<file path="config.mk">
export PLATFORM = asap7
export DESIGN_NAME = hamming1511_decode_arb_flat
export DESIGN_NICKNAME = d
export VERILOG_FILES = /design/src/rtl/hamming1511_decode_arb_pkg.sv /design/src/rtl/hamming1511_decode_arb_if.sv /design/src/rtl/hamming1511_decoder.sv /design/src/rtl/hamming1511_decode_arb.sv /design/src/flat_wrapper.sv
export SDC_FILE = /design/constraint.sdc
export NUM_CORES = 1
export LEC_CHECK = 0
export BUFFER_PORTS_ARGS = -buffer_cell BUFx3_ASAP7_75t_R
export CORE_UTILIZATION = 40
export CORNER = BC
export CTS_CLUSTER_DIAMETER = 15
export DETAILED_ROUTE_END_ITERATION = 10
export PLACE_DENSITY_LB_ADDON = 0.12
export SLEW_MARGIN = 40
export SYNTH_ARGS = -nofsm -noshare
export SYNTH_HDL_FRONTEND = slang
export SYNTH_SLANG_ARGS = --single-unit
</file>
<file path="constraint.sdc">
# times in ps, capacitances in fF
create_clock -name clk -period 260 [get_ports clk]
set_input_delay 39 -clock clk [delete_from_list [all_inputs] [get_ports clk]]
set_output_delay 39 -clock clk [all_outputs]
set_load 2 [all_outputs]
</file>
<file path="src/rtl/hamming1511_decode_arb_pkg.sv">
// Shared constants and state type for the two-port Hamming(15,11) decode arbiter.
package hamming1511_decode_arb_pkg;

  localparam int unsigned CODE_W    = 15;
  localparam int unsigned DATA_W    = 11;
  localparam int unsigned NUM_PORTS = 2;
  localparam int unsigned SYN_W     = 4;

  // Response register occupancy
  typedef enum logic {
    StEmpty = 1'b0,
    StFull  = 1'b1
  } rsp_state_e;

endpackage

</file>
<file path="src/rtl/hamming1511_decode_arb_if.sv">
// Request/response handshake bundle between a codeword source/sink and the decode arbiter.
interface hamming1511_decode_arb_if;
  import hamming1511_decode_arb_pkg::*;

  logic [NUM_PORTS-1:0] req_valid;
  logic [NUM_PORTS-1:0] req_ready;
  logic [CODE_W-1:0]    req_code0;
  logic [CODE_W-1:0]    req_code1;
  logic                 rsp_valid;
  logic                 rsp_ready;
  logic [DATA_W-1:0]    rsp_data;
  logic                 rsp_err;
  logic                 rsp_src;

  // Environment side: offers codewords, sinks responses
  modport master (
    output req_valid, req_code0, req_code1, rsp_ready,
    input  req_ready, rsp_valid, rsp_data, rsp_err, rsp_src
  );

  // Arbiter side
  modport slave (
    input  req_valid, req_code0, req_code1, rsp_ready,
    output req_ready, rsp_valid, rsp_data, rsp_err, rsp_src
  );

endinterface

</file>
<file path="src/rtl/hamming1511_decoder.sv">
// Combinational Hamming(15,11) single-error-correcting decoder.
// Codeword bit k holds Hamming position k+1; parity sits at positions 1,2,4,8.
module hamming1511_decoder
  import hamming1511_decode_arb_pkg::*;
(
  input  logic [CODE_W-1:0] i_code,
  output logic [DATA_W-1:0] o_data,
  output logic              o_err
);

  logic [SYN_W-1:0] w_syn;

  // Syndrome is the XOR of the positions of all set bits
  always_comb begin
    w_syn = '0;
    for (int i = 0; i < CODE_W; i++) begin
      if (i_code[i]) w_syn = w_syn ^ SYN_W'(i + 1);
    end
  end

  // Extract data bits, flipping the one the syndrome points at (if any)
  always_comb begin
    o_data[0]  = i_code[2]  ^ (w_syn == 4'd3);
    o_data[1]  = i_code[4]  ^ (w_syn == 4'd5);
    o_data[2]  = i_code[5]  ^ (w_syn == 4'd6);
    o_data[3]  = i_code[6]  ^ (w_syn == 4'd7);
    o_data[4]  = i_code[8]  ^ (w_syn == 4'd9);
    o_data[5]  = i_code[9]  ^ (w_syn == 4'd10);
    o_data[6]  = i_code[10] ^ (w_syn == 4'd11);
    o_data[7]  = i_code[11] ^ (w_syn == 4'd12);
    o_data[8]  = i_code[12] ^ (w_syn == 4'd13);
    o_data[9]  = i_code[13] ^ (w_syn == 4'd14);
    o_data[10] = i_code[14] ^ (w_syn == 4'd15);
  end

  assign o_err = |w_syn;

endmodule

</file>
<file path="src/rtl/hamming1511_decode_arb.sv">
// Two-port round-robin arbiter in front of one shared Hamming(15,11) decoder, with a single
// registered response slot and saturating per-port error counters.
module hamming1511_decode_arb
  import hamming1511_decode_arb_pkg::*;
#(
  parameter int unsigned CNT_W = 16
) (
  input  logic                 clk,
  input  logic                 rst_n,
  hamming1511_decode_arb_if.slave bus,
  input  logic                 cnt_clr,
  output logic [CNT_W-1:0]     err_cnt0,
  output logic [CNT_W-1:0]     err_cnt1
);

  rsp_state_e        r_state;
  logic              r_last;   // port index of the last accepted transfer
  logic [DATA_W-1:0] r_data;
  logic              r_err;
  logic              r_src;
  logic [CNT_W-1:0]  r_cnt0;
  logic [CNT_W-1:0]  r_cnt1;

  logic [NUM_PORTS-1:0] w_grant;
  logic [NUM_PORTS-1:0] w_ready;
  logic                 w_slot_open;
  logic                 w_xfer;
  logic                 w_sel;
  logic [CODE_W-1:0]    w_code;
  logic [DATA_W-1:0]    w_dec_data;
  logic                 w_dec_err;

  // Round-robin grant from req_valid and pointer only, so ready never loops back into valid
  always_comb begin
    w_grant = '0;
    case (bus.req_valid)
      2'b01:   w_grant = 2'b01;
      2'b10:   w_grant = 2'b10;
      2'b11:   w_grant = r_last ? 2'b01 : 2'b10;
      default: w_grant = '0;
    endcase
  end

  // Ready is gated by rst_n so nothing is offered while reset is held
  assign w_slot_open   = (r_state == StEmpty) | bus.rsp_ready;
  assign w_ready       = w_grant & {NUM_PORTS{w_slot_open & rst_n}};
  assign bus.req_ready = w_ready;
  assign w_xfer        = |(bus.req_valid & w_ready);
  assign w_sel         = w_grant[1];
  assign w_code        = w_sel ? bus.req_code1 : bus.req_code0;

  hamming1511_decoder u_decoder (
    .i_code (w_code),
    .o_data (w_dec_data),
    .o_err  (w_dec_err)
  );

  // Response slot FSM: load on transfer, drain on consume without a refill
  always_ff @(posedge clk or negedge rst_n) begin
    if (!rst_n) begin
      r_state <= StEmpty;
      r_last  <= 1'b1;
      r_data  <= '0;
      r_err   <= 1'b0;
      r_src   <= 1'b0;
    end else begin
      case (r_state)
        StEmpty: begin
          if (w_xfer) begin
            r_state <= StFull;
            r_data  <= w_dec_data;
            r_err   <= w_dec_err;
            r_src   <= w_sel;
            r_last  <= w_sel;
          end
        end
        StFull: begin
          if (w_xfer) begin
            r_data  <= w_dec_data;
            r_err   <= w_dec_err;
            r_src   <= w_sel;
            r_last  <= w_sel;
          end else if (bus.rsp_ready) begin
            r_state <= StEmpty;
          end
        end
        default: r_state <= StEmpty;
      endcase
    end
  end

  // Saturating error counters; a clear overrides any same-cycle increment
  always_ff @(posedge clk or negedge rst_n) begin
    if (!rst_n) begin
      r_cnt0 <= '0;
      r_cnt1 <= '0;
    end else if (cnt_clr) begin
      r_cnt0 <= '0;
      r_cnt1 <= '0;
    end else if (w_xfer && w_dec_err) begin
      if (!w_sel && (r_cnt0 != '1)) r_cnt0 <= r_cnt0 + CNT_W'(1);
      if (w_sel && (r_cnt1 != '1))  r_cnt1 <= r_cnt1 + CNT_W'(1);
    end
  end

  assign bus.rsp_valid = (r_state == StFull);
  assign bus.rsp_data  = r_data;
  assign bus.rsp_err   = r_err;
  assign bus.rsp_src   = r_src;
  assign err_cnt0      = r_cnt0;
  assign err_cnt1      = r_cnt1;

endmodule

</file>
<file path="src/flat_wrapper.sv">
// flat-port wrapper written by rule: the top's interface ports become plain ports
module hamming1511_decode_arb_flat import hamming1511_decode_arb_pkg::*;
#(
  parameter int unsigned CNT_W = 16
)
  (clk, rst_n, cnt_clr, err_cnt0, err_cnt1, bus_req_valid, bus_req_code0, bus_req_code1, bus_rsp_ready, bus_req_ready, bus_rsp_valid, bus_rsp_data, bus_rsp_err, bus_rsp_src);
  hamming1511_decode_arb_if bus_i ();
  input  logic clk;
  input  logic rst_n;
  input  logic cnt_clr;
  output logic [CNT_W-1:0] err_cnt0;
  output logic [CNT_W-1:0] err_cnt1;
  input wire logic [$bits(bus_i.req_valid)-1:0] bus_req_valid;
  input wire logic [$bits(bus_i.req_code0)-1:0] bus_req_code0;
  input wire logic [$bits(bus_i.req_code1)-1:0] bus_req_code1;
  input wire logic [$bits(bus_i.rsp_ready)-1:0] bus_rsp_ready;
  output wire logic [$bits(bus_i.req_ready)-1:0] bus_req_ready;
  output wire logic [$bits(bus_i.rsp_valid)-1:0] bus_rsp_valid;
  output wire logic [$bits(bus_i.rsp_data)-1:0] bus_rsp_data;
  output wire logic [$bits(bus_i.rsp_err)-1:0] bus_rsp_err;
  output wire logic [$bits(bus_i.rsp_src)-1:0] bus_rsp_src;
  assign bus_i.req_valid = bus_req_valid;
  assign bus_i.req_code0 = bus_req_code0;
  assign bus_i.req_code1 = bus_req_code1;
  assign bus_i.rsp_ready = bus_rsp_ready;
  assign bus_req_ready = bus_i.req_ready;
  assign bus_rsp_valid = bus_i.rsp_valid;
  assign bus_rsp_data = bus_i.rsp_data;
  assign bus_rsp_err = bus_i.rsp_err;
  assign bus_rsp_src = bus_i.rsp_src;
  hamming1511_decode_arb #(.CNT_W(CNT_W)) u_core (.clk(clk), .rst_n(rst_n), .bus(bus_i), .cnt_clr(cnt_clr), .err_cnt0(err_cnt0), .err_cnt1(err_cnt1));
endmodule
</file>
======== After elaboration in Yosys (flattened, before gate mapping) ========
Index checks and enable logic that the tools add are counted.
cells by class
  add/sub/neg operators ................... 2
  equality and inequality tests ........... 16
  muxes and demuxes ....................... 31
  bitwise logic cells ..................... 30
  reduce and logical (&&, ||, !) cells .... 11
operator list
  operator               number
  $mux 16                6
  $add 16x1->16 const B  2
  $mux 4                 8
  $ne 16x16->1 const B   2
  $eq 4x4->1 const B     7
  $mux 15                1
  $eq 4x3->1 const B     3
  $mux 3                 4
  $not 2->2              6
  $not 3->3              4
  $mux 11                1
  $xor 1x1->1            11
  $mux 1                 6
  $mux 2                 3
  $pmux 2 s3             1
  $reduce_bool 2->1      3
  $and 2x2->2            2
  $eq 2x2->1 const B     2
  $eq 4x2->1 const B     1
  $not 4->4              1
  $reduce_and 2->1       2
  $reduce_or 4->1        1
  $logic_and 1x1->1      3
  $not 1->1 const A      3
  other kinds (7)        7
storage, ports and cells
  register bits ........................... 47
  input port bits ......................... 36

======== Longest topological paths before layout ========
Gate-level depths: netlist (run 1).
  word-level depth ........................ 33
  gate-level depth with buffers ........... 11
  gate-level depth less buffers ........... 8

======== By module ========
A second synthesis (run 1) with hierarchy kept.
second synthesis, totals
  cell total of the unflattened synthesis .. 349
  area, all modules ....................... 47.312 um^2
by module, submodules not included
  module                  instances  cells an instance  area each (um^2)  seq. area each (um^2)
  hamming1511_decode_arb  1          294                39.614            17.817
  hamming1511_decoder     1          55                 7.698             0.000

======== Worst setup path after synthesis (run 1) ========
Ideal clock, no wire load.
  path kind ............................... register to register
  start ................................... register u_core.r_cnt1[1] (netlist: u_core.err_cnt1[1])
  end ..................................... register u_core.r_cnt1[0] (netlist: u_core.err_cnt1[0])
  setup time .............................. 14.7 ps
  arrival time ............................ 266.5 ps
  data required time ...................... 245.3 ps
  setup slack ............................. -21.2 ps
  cell stages (with the launch flop) ...... 9
  buffers on the path ..................... 0
  clock period less this slack ............ 281.2 ps
  cell sequence ........................... DFFASRHQNx1 > OR5x1 > OR5x1 > OR3x1 > OR5x1 > NOR2x1 > OR4x1 > OA21x2 > OA21x2
between the ends
  word-level cells in the longest chain between the ends .. 4
ends and longest elaborated chain
  element                      RTL line                       RTL
  start: declaration           hamming1511_decode_arb.sv:22   logic [CNT_W-1:0] r_cnt1;
  start signal: assignment     hamming1511_decode_arb.sv:102  if (w_sel && (r_cnt1 != '1)) r_cnt1 <= r_cnt1 + CNT_W'(1);
  $ne 16x16->1                 hamming1511_decode_arb.sv:102
  $logic_and 1x1->1            hamming1511_decode_arb.sv:102
  $reduce_bool 2->1 (no line)  n/a
  $reduce_and 2->1 (no line)   n/a
No other way between the ends.
A chain may end at the register's enable or synchronous reset.

======== Worst setup path in the final report (run 1) ========
  start ................................... register u_core.r_cnt1[4] (netlist: u_core.err_cnt1[4])
  end ..................................... register u_core.r_cnt1[0] (netlist: u_core.err_cnt1[0])
The elaborated chain is that of the path after synthesis.

==> results.toml, run 1 <==
[worst_hold_path]
hold_class = "in -> reg"
min-delay-start = "cnt_clr"

[place]
placed_area_sq_um = 66.6
gp_congestion = 0.541
portBuffers = 83
dp_hpwl_microns = 950

[clock_tree]
clock_latency_ps = 44
clockBufferDepth = 2
cts_tree = "built"
root_buffer = "BUFx4"
cts_sinks = 47
numCtsBuffers = 5
path_clk_slew_ps = 20
htreeDepth = 2

[yosys]
netlist-cell-type-count = 30
synth_seq_cells = 47
syn_area_per_cell_sq_um = 0.133
synth_ff_type = "DFFASRHQNx1"
yosysTopAreaCell = "DFFASRHQNx1"
synth_warnings = 1
synth_area_leaders = "DFFASRHQNx1, XNOR2x2, AO21x1"
ys_seq_area_share_pct = 34.5
async_reset_ff_share_pct = 100
synthDominantCellAreaShare_pct = 34.5
netlist_instances = 389
netlist_area_sq_um = 51.6

[setup_path]
worstPathMaxFanout = 7
crit_start = "u_core.err_cnt1[4]"
r2r_start = "u_core.err_cnt1[4]"
worstPathArrival_ps = 295
cp.required_ps = 292
crit_path_start_kind = "flop"
cp-end-kind = "flop"
crit_type = "reg -> reg"

[floorplan]
die_h_microns = 13.4
io_pins = 84
dieArea_sq_um = 178
core-area_sq_um = 125
num_rows = 41
die_x_microns = 13.4
initial_core_util_pct = 41.3

[sta]
relSlewSlack_pct = 63.8
fin_worst_skew_ps = 3.20
hold_viol = 0
rsz0062_at_grt = "true"
finalCriticalPeriod_ps = 264
tightest_slew_ps = 116
setup_violations = 8
post-route-period-util_pct = 102
timing.final.max_slew_violations = 0
max_freq_mhz = 3790
worst_slack_ps = -3.92
whs_ps = 6.89

[cells_and_area]
n_antenna_cell = 0
layout_commonest_cell = "BUFx3"
drive_gt1_share_pct = 44.2
n_fill_cell = 722
area_delta_synth_final_pct = 31.5
nNetsFinal = 592
mostFrequentLayoutCells = "BUFx3, INVx1, DFFASRHQNx1, TIEHIx1, AO21x1"
stdcell_area_sq_um = 67.9

[routing]
drc = 0
vias = 4185
first_iter_violations = 81
first_pass_iters = 2
final_antenna_net_count = 0
wl_microns = 1200
wl_per_cell_microns = 1.88
via_per_inst = 6.56

[grt]
grt_pass1_vias = 4033
grt_overflow_total = 0
grt_max_degree = 48
grt_usage_pct = 8.38
grt_pass1_wl_microns = 1930

[power]
leakage_nw = 43.3
ir_drop_mv = 7.97
powerDensity_nw_per_um2 = 13900

[run_status]
violations = "negative setup slack"
status = "complete, but fails checks"

[flow_run]
max_cap_violations = 0
state kept, by name, summed over array words and instances, names as in the netlist:
signal / flops
u_core.bus.rsp_err: 1
u_core.err_cnt1: 16
u_core.bus.rsp_data: 11
u_core.r_last: 1
u_core.bus.rsp_src: 1
u_core.bus.rsp_valid: 1
u_core.err_cnt0: 16
worst paths after layout:
| kind | slack (ps) | endpoint | depth (start not counted) |
|---|---|---|---|
| setup / recovery | -4 | u_core.err_cnt1[0] | 8 |
| min in group asynchronous | 24 | u_core.err_cnt1[6] | 2 |
| setup reg to reg | -4 | u_core.err_cnt1[0] | 8 |
| hold / removal | 7 | u_core.err_cnt1[9] | 2 |
| max in group asynchronous | 185 | u_core.r_last | 2 |
| hold reg to reg | 41 | u_core.bus.rsp_valid | 1 |
layer usage:
| metal | up-vias | GRT usage [%] | routed length, microns |
|---|---|---|---|
| M4 | 53 | 2.08 | 82 |
| M7 | - | 0 | 0 |
| M1 | 1620 | - | - |
| M3 | 226 | 16.8 | 581 |
| M5 | 0 | 2.23 | 40 |
| M2 | 2286 | 19.9 | 497 |
| M6 | 0 | 0 | 0 |
stage by stage:
step / total power, mW / util, % / std cells / setup slack (ps) / setup TNS, ps
after floorplan: 0.643 / - / 435 / -9.74 / -81.6
after global placement: 0.803 / 53.3 / 625 / -3.97 / -18.6
after detailed placement: 0.806 / 53.3 / 625 / -4.45 / -36.4
after CTS: 0.947 / 53.9 / 634 / -6.12 / -28.1
after global routing: 0.979 / 54.3 / 638 / -10.5 / -83.9
final: 0.945 / 54.3 / 638 / -3.92 / -13.6
synthesized netlist by cell type, types with 11 or more instances:
master        n
AND3x1       29
XNOR2x2      35
AND2x2       15
AO21x1       39
OA21x2       12
OAI21x1      11
INVx1        52
OR4x1        12
OR3x1        14
NAND2x1      22
OA211x2      14
BUFx2        17
XOR2x2       19
DFFASRHQNx1  47
worst max-delay path: stages, from the launching register on:
cell and delay, ps:
DFFASRHQNx1 44, OR5x1 37, OR5x1 37, OR3x1 25
OR5x1 35, NOR2x1 22, OR4x1 19, OA21x2 16
OA21x2 16
where the power goes:
part | switching (mW) | total (mW) | internal [mW]
Clock | 0.0911 | 0.145 | 0.0535
Sequential | 0.0132 | 0.249 | 0.236
Combinational | 0.257 | 0.551 | 0.294
cells by family (layout without fill, tap and decap cells):
group / after synthesis / after routing / share of synthesized area (%)
simple gates: 129 / 129 / 23.6
compound gates: 87 / 87 / 18.0
buf+inv: 71 / 192 / 7.09
xor+xnor: 54 / 54 / 16.8
flops: 47 / 47 / 34.5
other cells: 1 / 47 / 0.0847
final cells by class:
| class | count | area [sq um] | area share [%] |
|---|---|---|---|
| clock buffer | 6 | 0.583 | 0.859 |
| sequential | 47 | 17.8 | 26.2 |
| clock inverter | 1 | 0.0729 | 0.107 |
| timing repair buffer | 132 | 11.9 | 17.6 |
| tap | 82 | 2.39 | 3.52 |
| inverter | 53 | 2.33 | 3.44 |
| tie | 47 | 2.06 | 3.03 |
| multi-input combinational | 270 | 30.7 | 45.2 |
repair_timing:
item	4_1_cts	5_1_grt
pin swaps	5	7
endpoints found under the setup margin	12	17
hold buffers	1	0
gates resized for setup	1	2
hold endpoints to repair	1	0
setup buffers	1	4
Note: power is estimated with default switching activity, not from simulation.
==> inputs of run 2 (changes only) <==
SETUP_SLACK_MARGIN = 20.0   (was unset)
==> results.toml, run 2 (synthesis gave the netlist of run 1 again) <==
[grt]
grt_max_degree = 48
grt_pass1_vias = 4006
grt_usage_pct = 8.29
grt_overflow_total = 0
grt_pass1_wl_microns = 1930

[clock_tree]
cts_tree = "built"
numCtsBuffers = 5
path_clk_slew_ps = 22
htreeDepth = 2
cts_sinks = 47
root_buffer = "BUFx4"
clock_latency_ps = 44
clockBufferDepth = 2

[sta]
rsz0062_at_grt = "true"
max_freq_mhz = 3760
tightest_slew_ps = 118
finalSetupTns_ps = -27.2
post-route-period-util_pct = 102
finalCriticalPeriod_ps = 266
timing.final.max_slew_violations = 0
setup_violations = 9
fin_worst_skew_ps = 3.16
hold_viol = 0
relSlewSlack_pct = 63.1
worst_slack_ps = -5.62

[setup_path]
ff2ff_path_depth = 8
cp.required_ps = 302
worstPathArrival_ps = 308
worstPathMaxFanout = 6
cp-end-kind = "flop"
crit_type = "reg -> reg"
crit_path_start_kind = "flop"

[routing]
wl_per_cell_microns = 1.92
drc = 0
final_antenna_net_count = 0
wl_microns = 1270
first_pass_iters = 3
vias = 4366
first_iter_violations = 28
via_per_inst = 6.60

[run_status]
status = "complete, but fails checks"
violations = "negative setup slack"

[power]
ir_drop_mv = 8.15
leakage_nw = 48.3
powerDensity_nw_per_um2 = 14600

[place]
dp_hpwl_microns = 964
gp_congestion = 0.532
portBuffers = 83

[floorplan]
num_rows = 41
io_pins = 84
dieArea_sq_um = 178
die_h_microns = 13.4
initial_core_util_pct = 41.3
core-area_sq_um = 125
die_x_microns = 13.4

[cells_and_area]
drive_gt1_share_pct = 49.7
n_fill_cell = 677
area_delta_synth_final_pct = 40.2
mostFrequentLayoutCells = "BUFx3, INVx1, DFFASRHQNx1, TIEHIx1, AO21x1"
final_util_pct = 58.0
seq_area_sq_um = 17.8
n_antenna_cell = 0
layout_commonest_cell = "BUFx3"
multi_input_area_sq_um = 32.3
nNetsFinal = 615

[worst_hold_path]
hold_class = "in -> reg"
hold_depth = 2

[flow_run]
max_cap_violations = 0
run 2: cell types whose count changed in the layout (fill, tap and decap cells not counted), sizes merged:
cell and change:
XNOR2 +1, BUF +23
run 2: layout make-up:
cell class,count,share of cell area [%]
repair buffers,154,20.0
well taps,82,3.30
flip-flops and latches,47,24.6
multi-input cells,271,44.6
inverters,53,3.30
tie cells,47,2.84
clock inverters,1,0.121
clock buffers,7,1.19
run 2: critical path: stages (launching register included):
cell and delay (ps):
DFFASRHQNx1 45, OR5x1 38, OR5x1 34, OR3x1 24, OR5x1 40, OR2x6 26
AND4x2 16, AO21x1 14, OA211x2 25
run 2: worst paths after layout:
path,from,endpoint,slack (ps)
worst max-delay path,u_core.err_cnt1[4],u_core.err_cnt1[7],-6
worst min-delay path,cnt_clr,u_core.err_cnt1[5],7
worst max register to register,u_core.err_cnt1[4],u_core.err_cnt1[7],-6
worst min register to register,u_core.err_cnt0[15],u_core.err_cnt0[15],43
max in group asynchronous,rst_n,u_core.r_last,201
min in group asynchronous,rst_n,u_core.err_cnt0[8],16
run 2: report_power, final:
group / internal, mW / total [mW] / switching [mW]
Combinational: 0.341 / 0.628 / 0.287
Sequential: 0.236 / 0.249 / 0.0127
Clock: 0.0834 / 0.178 / 0.0946
run 2: metrics by stage:
stage / instance area (sq um) / setup WS (ps) / hold slack [ps] / total power, mW / cells
after floorplan: 54.6 / -9.74 / 13.2 / 0.650 / 435
after global placement: 67.5 / -4.02 / 40.1 / 0.813 / 630
after detailed placement: 67.5 / -5.22 / 40.4 / 0.817 / 630
after CTS: 69.9 / -5.75 / 7.03 / 1.01 / 647
after global routing: 72.4 / -12.4 / 6.59 / 1.09 / 662
final: 72.4 / -5.62 / 7.18 / 1.05 / 662
run 2: timing repair:
action / in CTS / in global routing
hold endpoints to repair: 1 / 0
gates cloned: 1 / 3
setup endpoints to repair: 44 / 43
gates resized for setup: 21 / 21
pin swaps: 24 / 43
hold buffers: 1 / 0
setup buffers: 7 / 12
run 2: layer usage:
metal | track usage, % | wire, microns | vias to the layer above
M3 | 15.6 | 594 | 282
M4 | 2.26 | 109 | 51
M5 | 2.50 | 51 | 0
M1 | - | - | 1665
M7 | 0 | 0 | -
M2 | 20.4 | 517 | 2368
M6 | 0 | 0 | 0
==> inputs of run 3 (changes only) <==
CELL_PAD_IN_SITES_DETAIL_PLACEMENT = 1   (was unset)
CELL_PAD_IN_SITES_GLOBAL_PLACEMENT = 1   (was unset)
CTS_CLUSTER_SIZE = 14   (was unset)
==> results.toml, run 3 (synthesis gave the netlist of run 1 again) <==
[sta]
rsz0062_at_grt = "true"
tightest_slew_ps = 130
finalSetupTns_ps = 0
post-route-period-util_pct = 99.3
fin_worst_skew_ps = 3.68
relSlewSlack_pct = 59.4
setup_violations = 0
hold_viol = 0
timing.final.max_slew_violations = 0
max_freq_mhz = 3870
whs_ps = 8.11
worst_slack_ps = 1.70
finalCriticalPeriod_ps = 258

[power]
internal_power_mw = 0.666
ir_drop_mv = 11.3
leakage_nw = 46.9
power_frac_seq_pct = 23.5
power_frac_clock_pct = 17.1
comb_power_share_pct = 59.5
powerDensity_nw_per_um2 = 14800
power_switching_mw = 0.392
sw_frac_of_total_pct = 37.0

[run_status]
status = "finished, final reports clean"

[flow_run]
max_cap_violations = 0

[setup_path]
worstPathArrival_ps = 298
crit_path_start_kind = "flop"
cp.required_ps = 300
crit_type = "reg -> reg"
ff2ff_path_depth = 10
worstPathMaxFanout = 7
cp-end-kind = "flop"

[worst_hold_path]
hold_depth = 2
hold_class = "in -> reg"

[place]
gp_congestion = 0.537
dp_hpwl_microns = 1030
pre_cts_slack_ps = -8.31
portBuffers = 83

[routing]
first_iter_violations = 41
wl_per_cell_microns = 2.00
first_pass_iters = 3
wl_microns = 1310
vias = 4314
drc = 0
via_per_inst = 6.60
final_antenna_net_count = 0

[grt]
grt_pass1_vias = 4216
grt_max_degree = 48
grt_overflow_total = 0
grt_usage_pct = 9.01
grt_pass1_wl_microns = 2080

[cells_and_area]
area_delta_synth_final_pct = 38.4
drive_gt1_share_pct = 48.8
n_antenna_cell = 0
n_fill_cell = 942
seq_area_sq_um = 17.8
final_util_pct = 57.2
layout_commonest_cell = "BUFx3"
multi_input_area_sq_um = 32.1
mostFrequentLayoutCells = "BUFx3, INVx1, DFFASRHQNx1, TIEHIx1, AO21x1"
nNetsFinal = 608

[floorplan]
die_h_microns = 13.4
dieArea_sq_um = 178
die_x_microns = 13.4
io_pins = 84
num_rows = 41
initial_core_util_pct = 41.3
core-area_sq_um = 125

[clock_tree]
clockBufferDepth = 2
path_clk_slew_ps = 22
clock_latency_ps = 45
root_buffer = "BUFx4"
numCtsBuffers = 5
cts_sinks = 47
htreeDepth = 2
cts_tree = "built"
run 3: per-layer routing:
layer / vias up / routed length (microns) / track usage (%)
M7: - / 0 / 0
M5: 0 / 54 / 2.76
M6: 0 / 0 / 0
M4: 56 / 90 / 2.46
M1: 1650 / - / -
M2: 2409 / 538 / 21.0
M3: 199 / 626 / 17.9
run 3: metrics by stage:
stage	total power, mW	std cells	area [sq um]
after floorplan	0.650	435	54.6
after global placement	0.801	623	66.5
after detailed placement	0.807	623	66.5
after CTS	1.04	645	70.4
after global routing	1.09	654	71.5
final	1.06	654	71.5
run 3: final timing paths:
check | endpoint | start | slack, ps
min | u_core.err_cnt0[15] | cnt_clr | 8
min reg2reg | u_core.err_cnt0[15] | u_core.err_cnt0[15] | 44
max reg2reg | u_core.err_cnt0[12] | u_core.r_last | 2
max in group asynchronous | u_core.r_last | rst_n | 181
max | u_core.err_cnt0[12] | u_core.r_last | 2
min in group asynchronous | u_core.err_cnt0[2] | rst_n | 12
run 3: repair_timing:
action	in CTS	in global routing
cloned	2	0
endpoints found under the hold margin	1	0
endpoints found under the setup margin	43	46
hold buffers	1	0
setup buffers	12	9
resized for setup	30	7
pin swaps	28	32
run 3: layout make-up:
class	count	area share (%)
multi-input cells	271	44.9
repair buffers	147	19.3
clock buffers	7	1.29
tie cells	47	2.88
well taps	82	3.35
inverters	53	3.31
flip-flops and latches	47	24.9
run 3: power groups by stage:
stage	sequential, mW	clock [mW]	combinational (mW)
5_1_grt	0.250	0.187	0.655
6_report	0.248	0.181	0.629
3_5_place_dp	0.257	0	0.550
3_3_place_gp	0.256	0	0.544
4_1_cts	0.249	0.181	0.611
2_1_floorplan	0.257	0	0.394
run 3: critical path, stage by stage, from the launching register on:
cell and delay [ps]:
DFFASRHQNx1 46, BUFx3 17, OAI21x1 12, BUFx6f 21, NAND2x2 11, OA21x2 20
XNOR2x2 32, AND3x4 23, BUFx6f 15, OR3x2 31, OA211x2 24
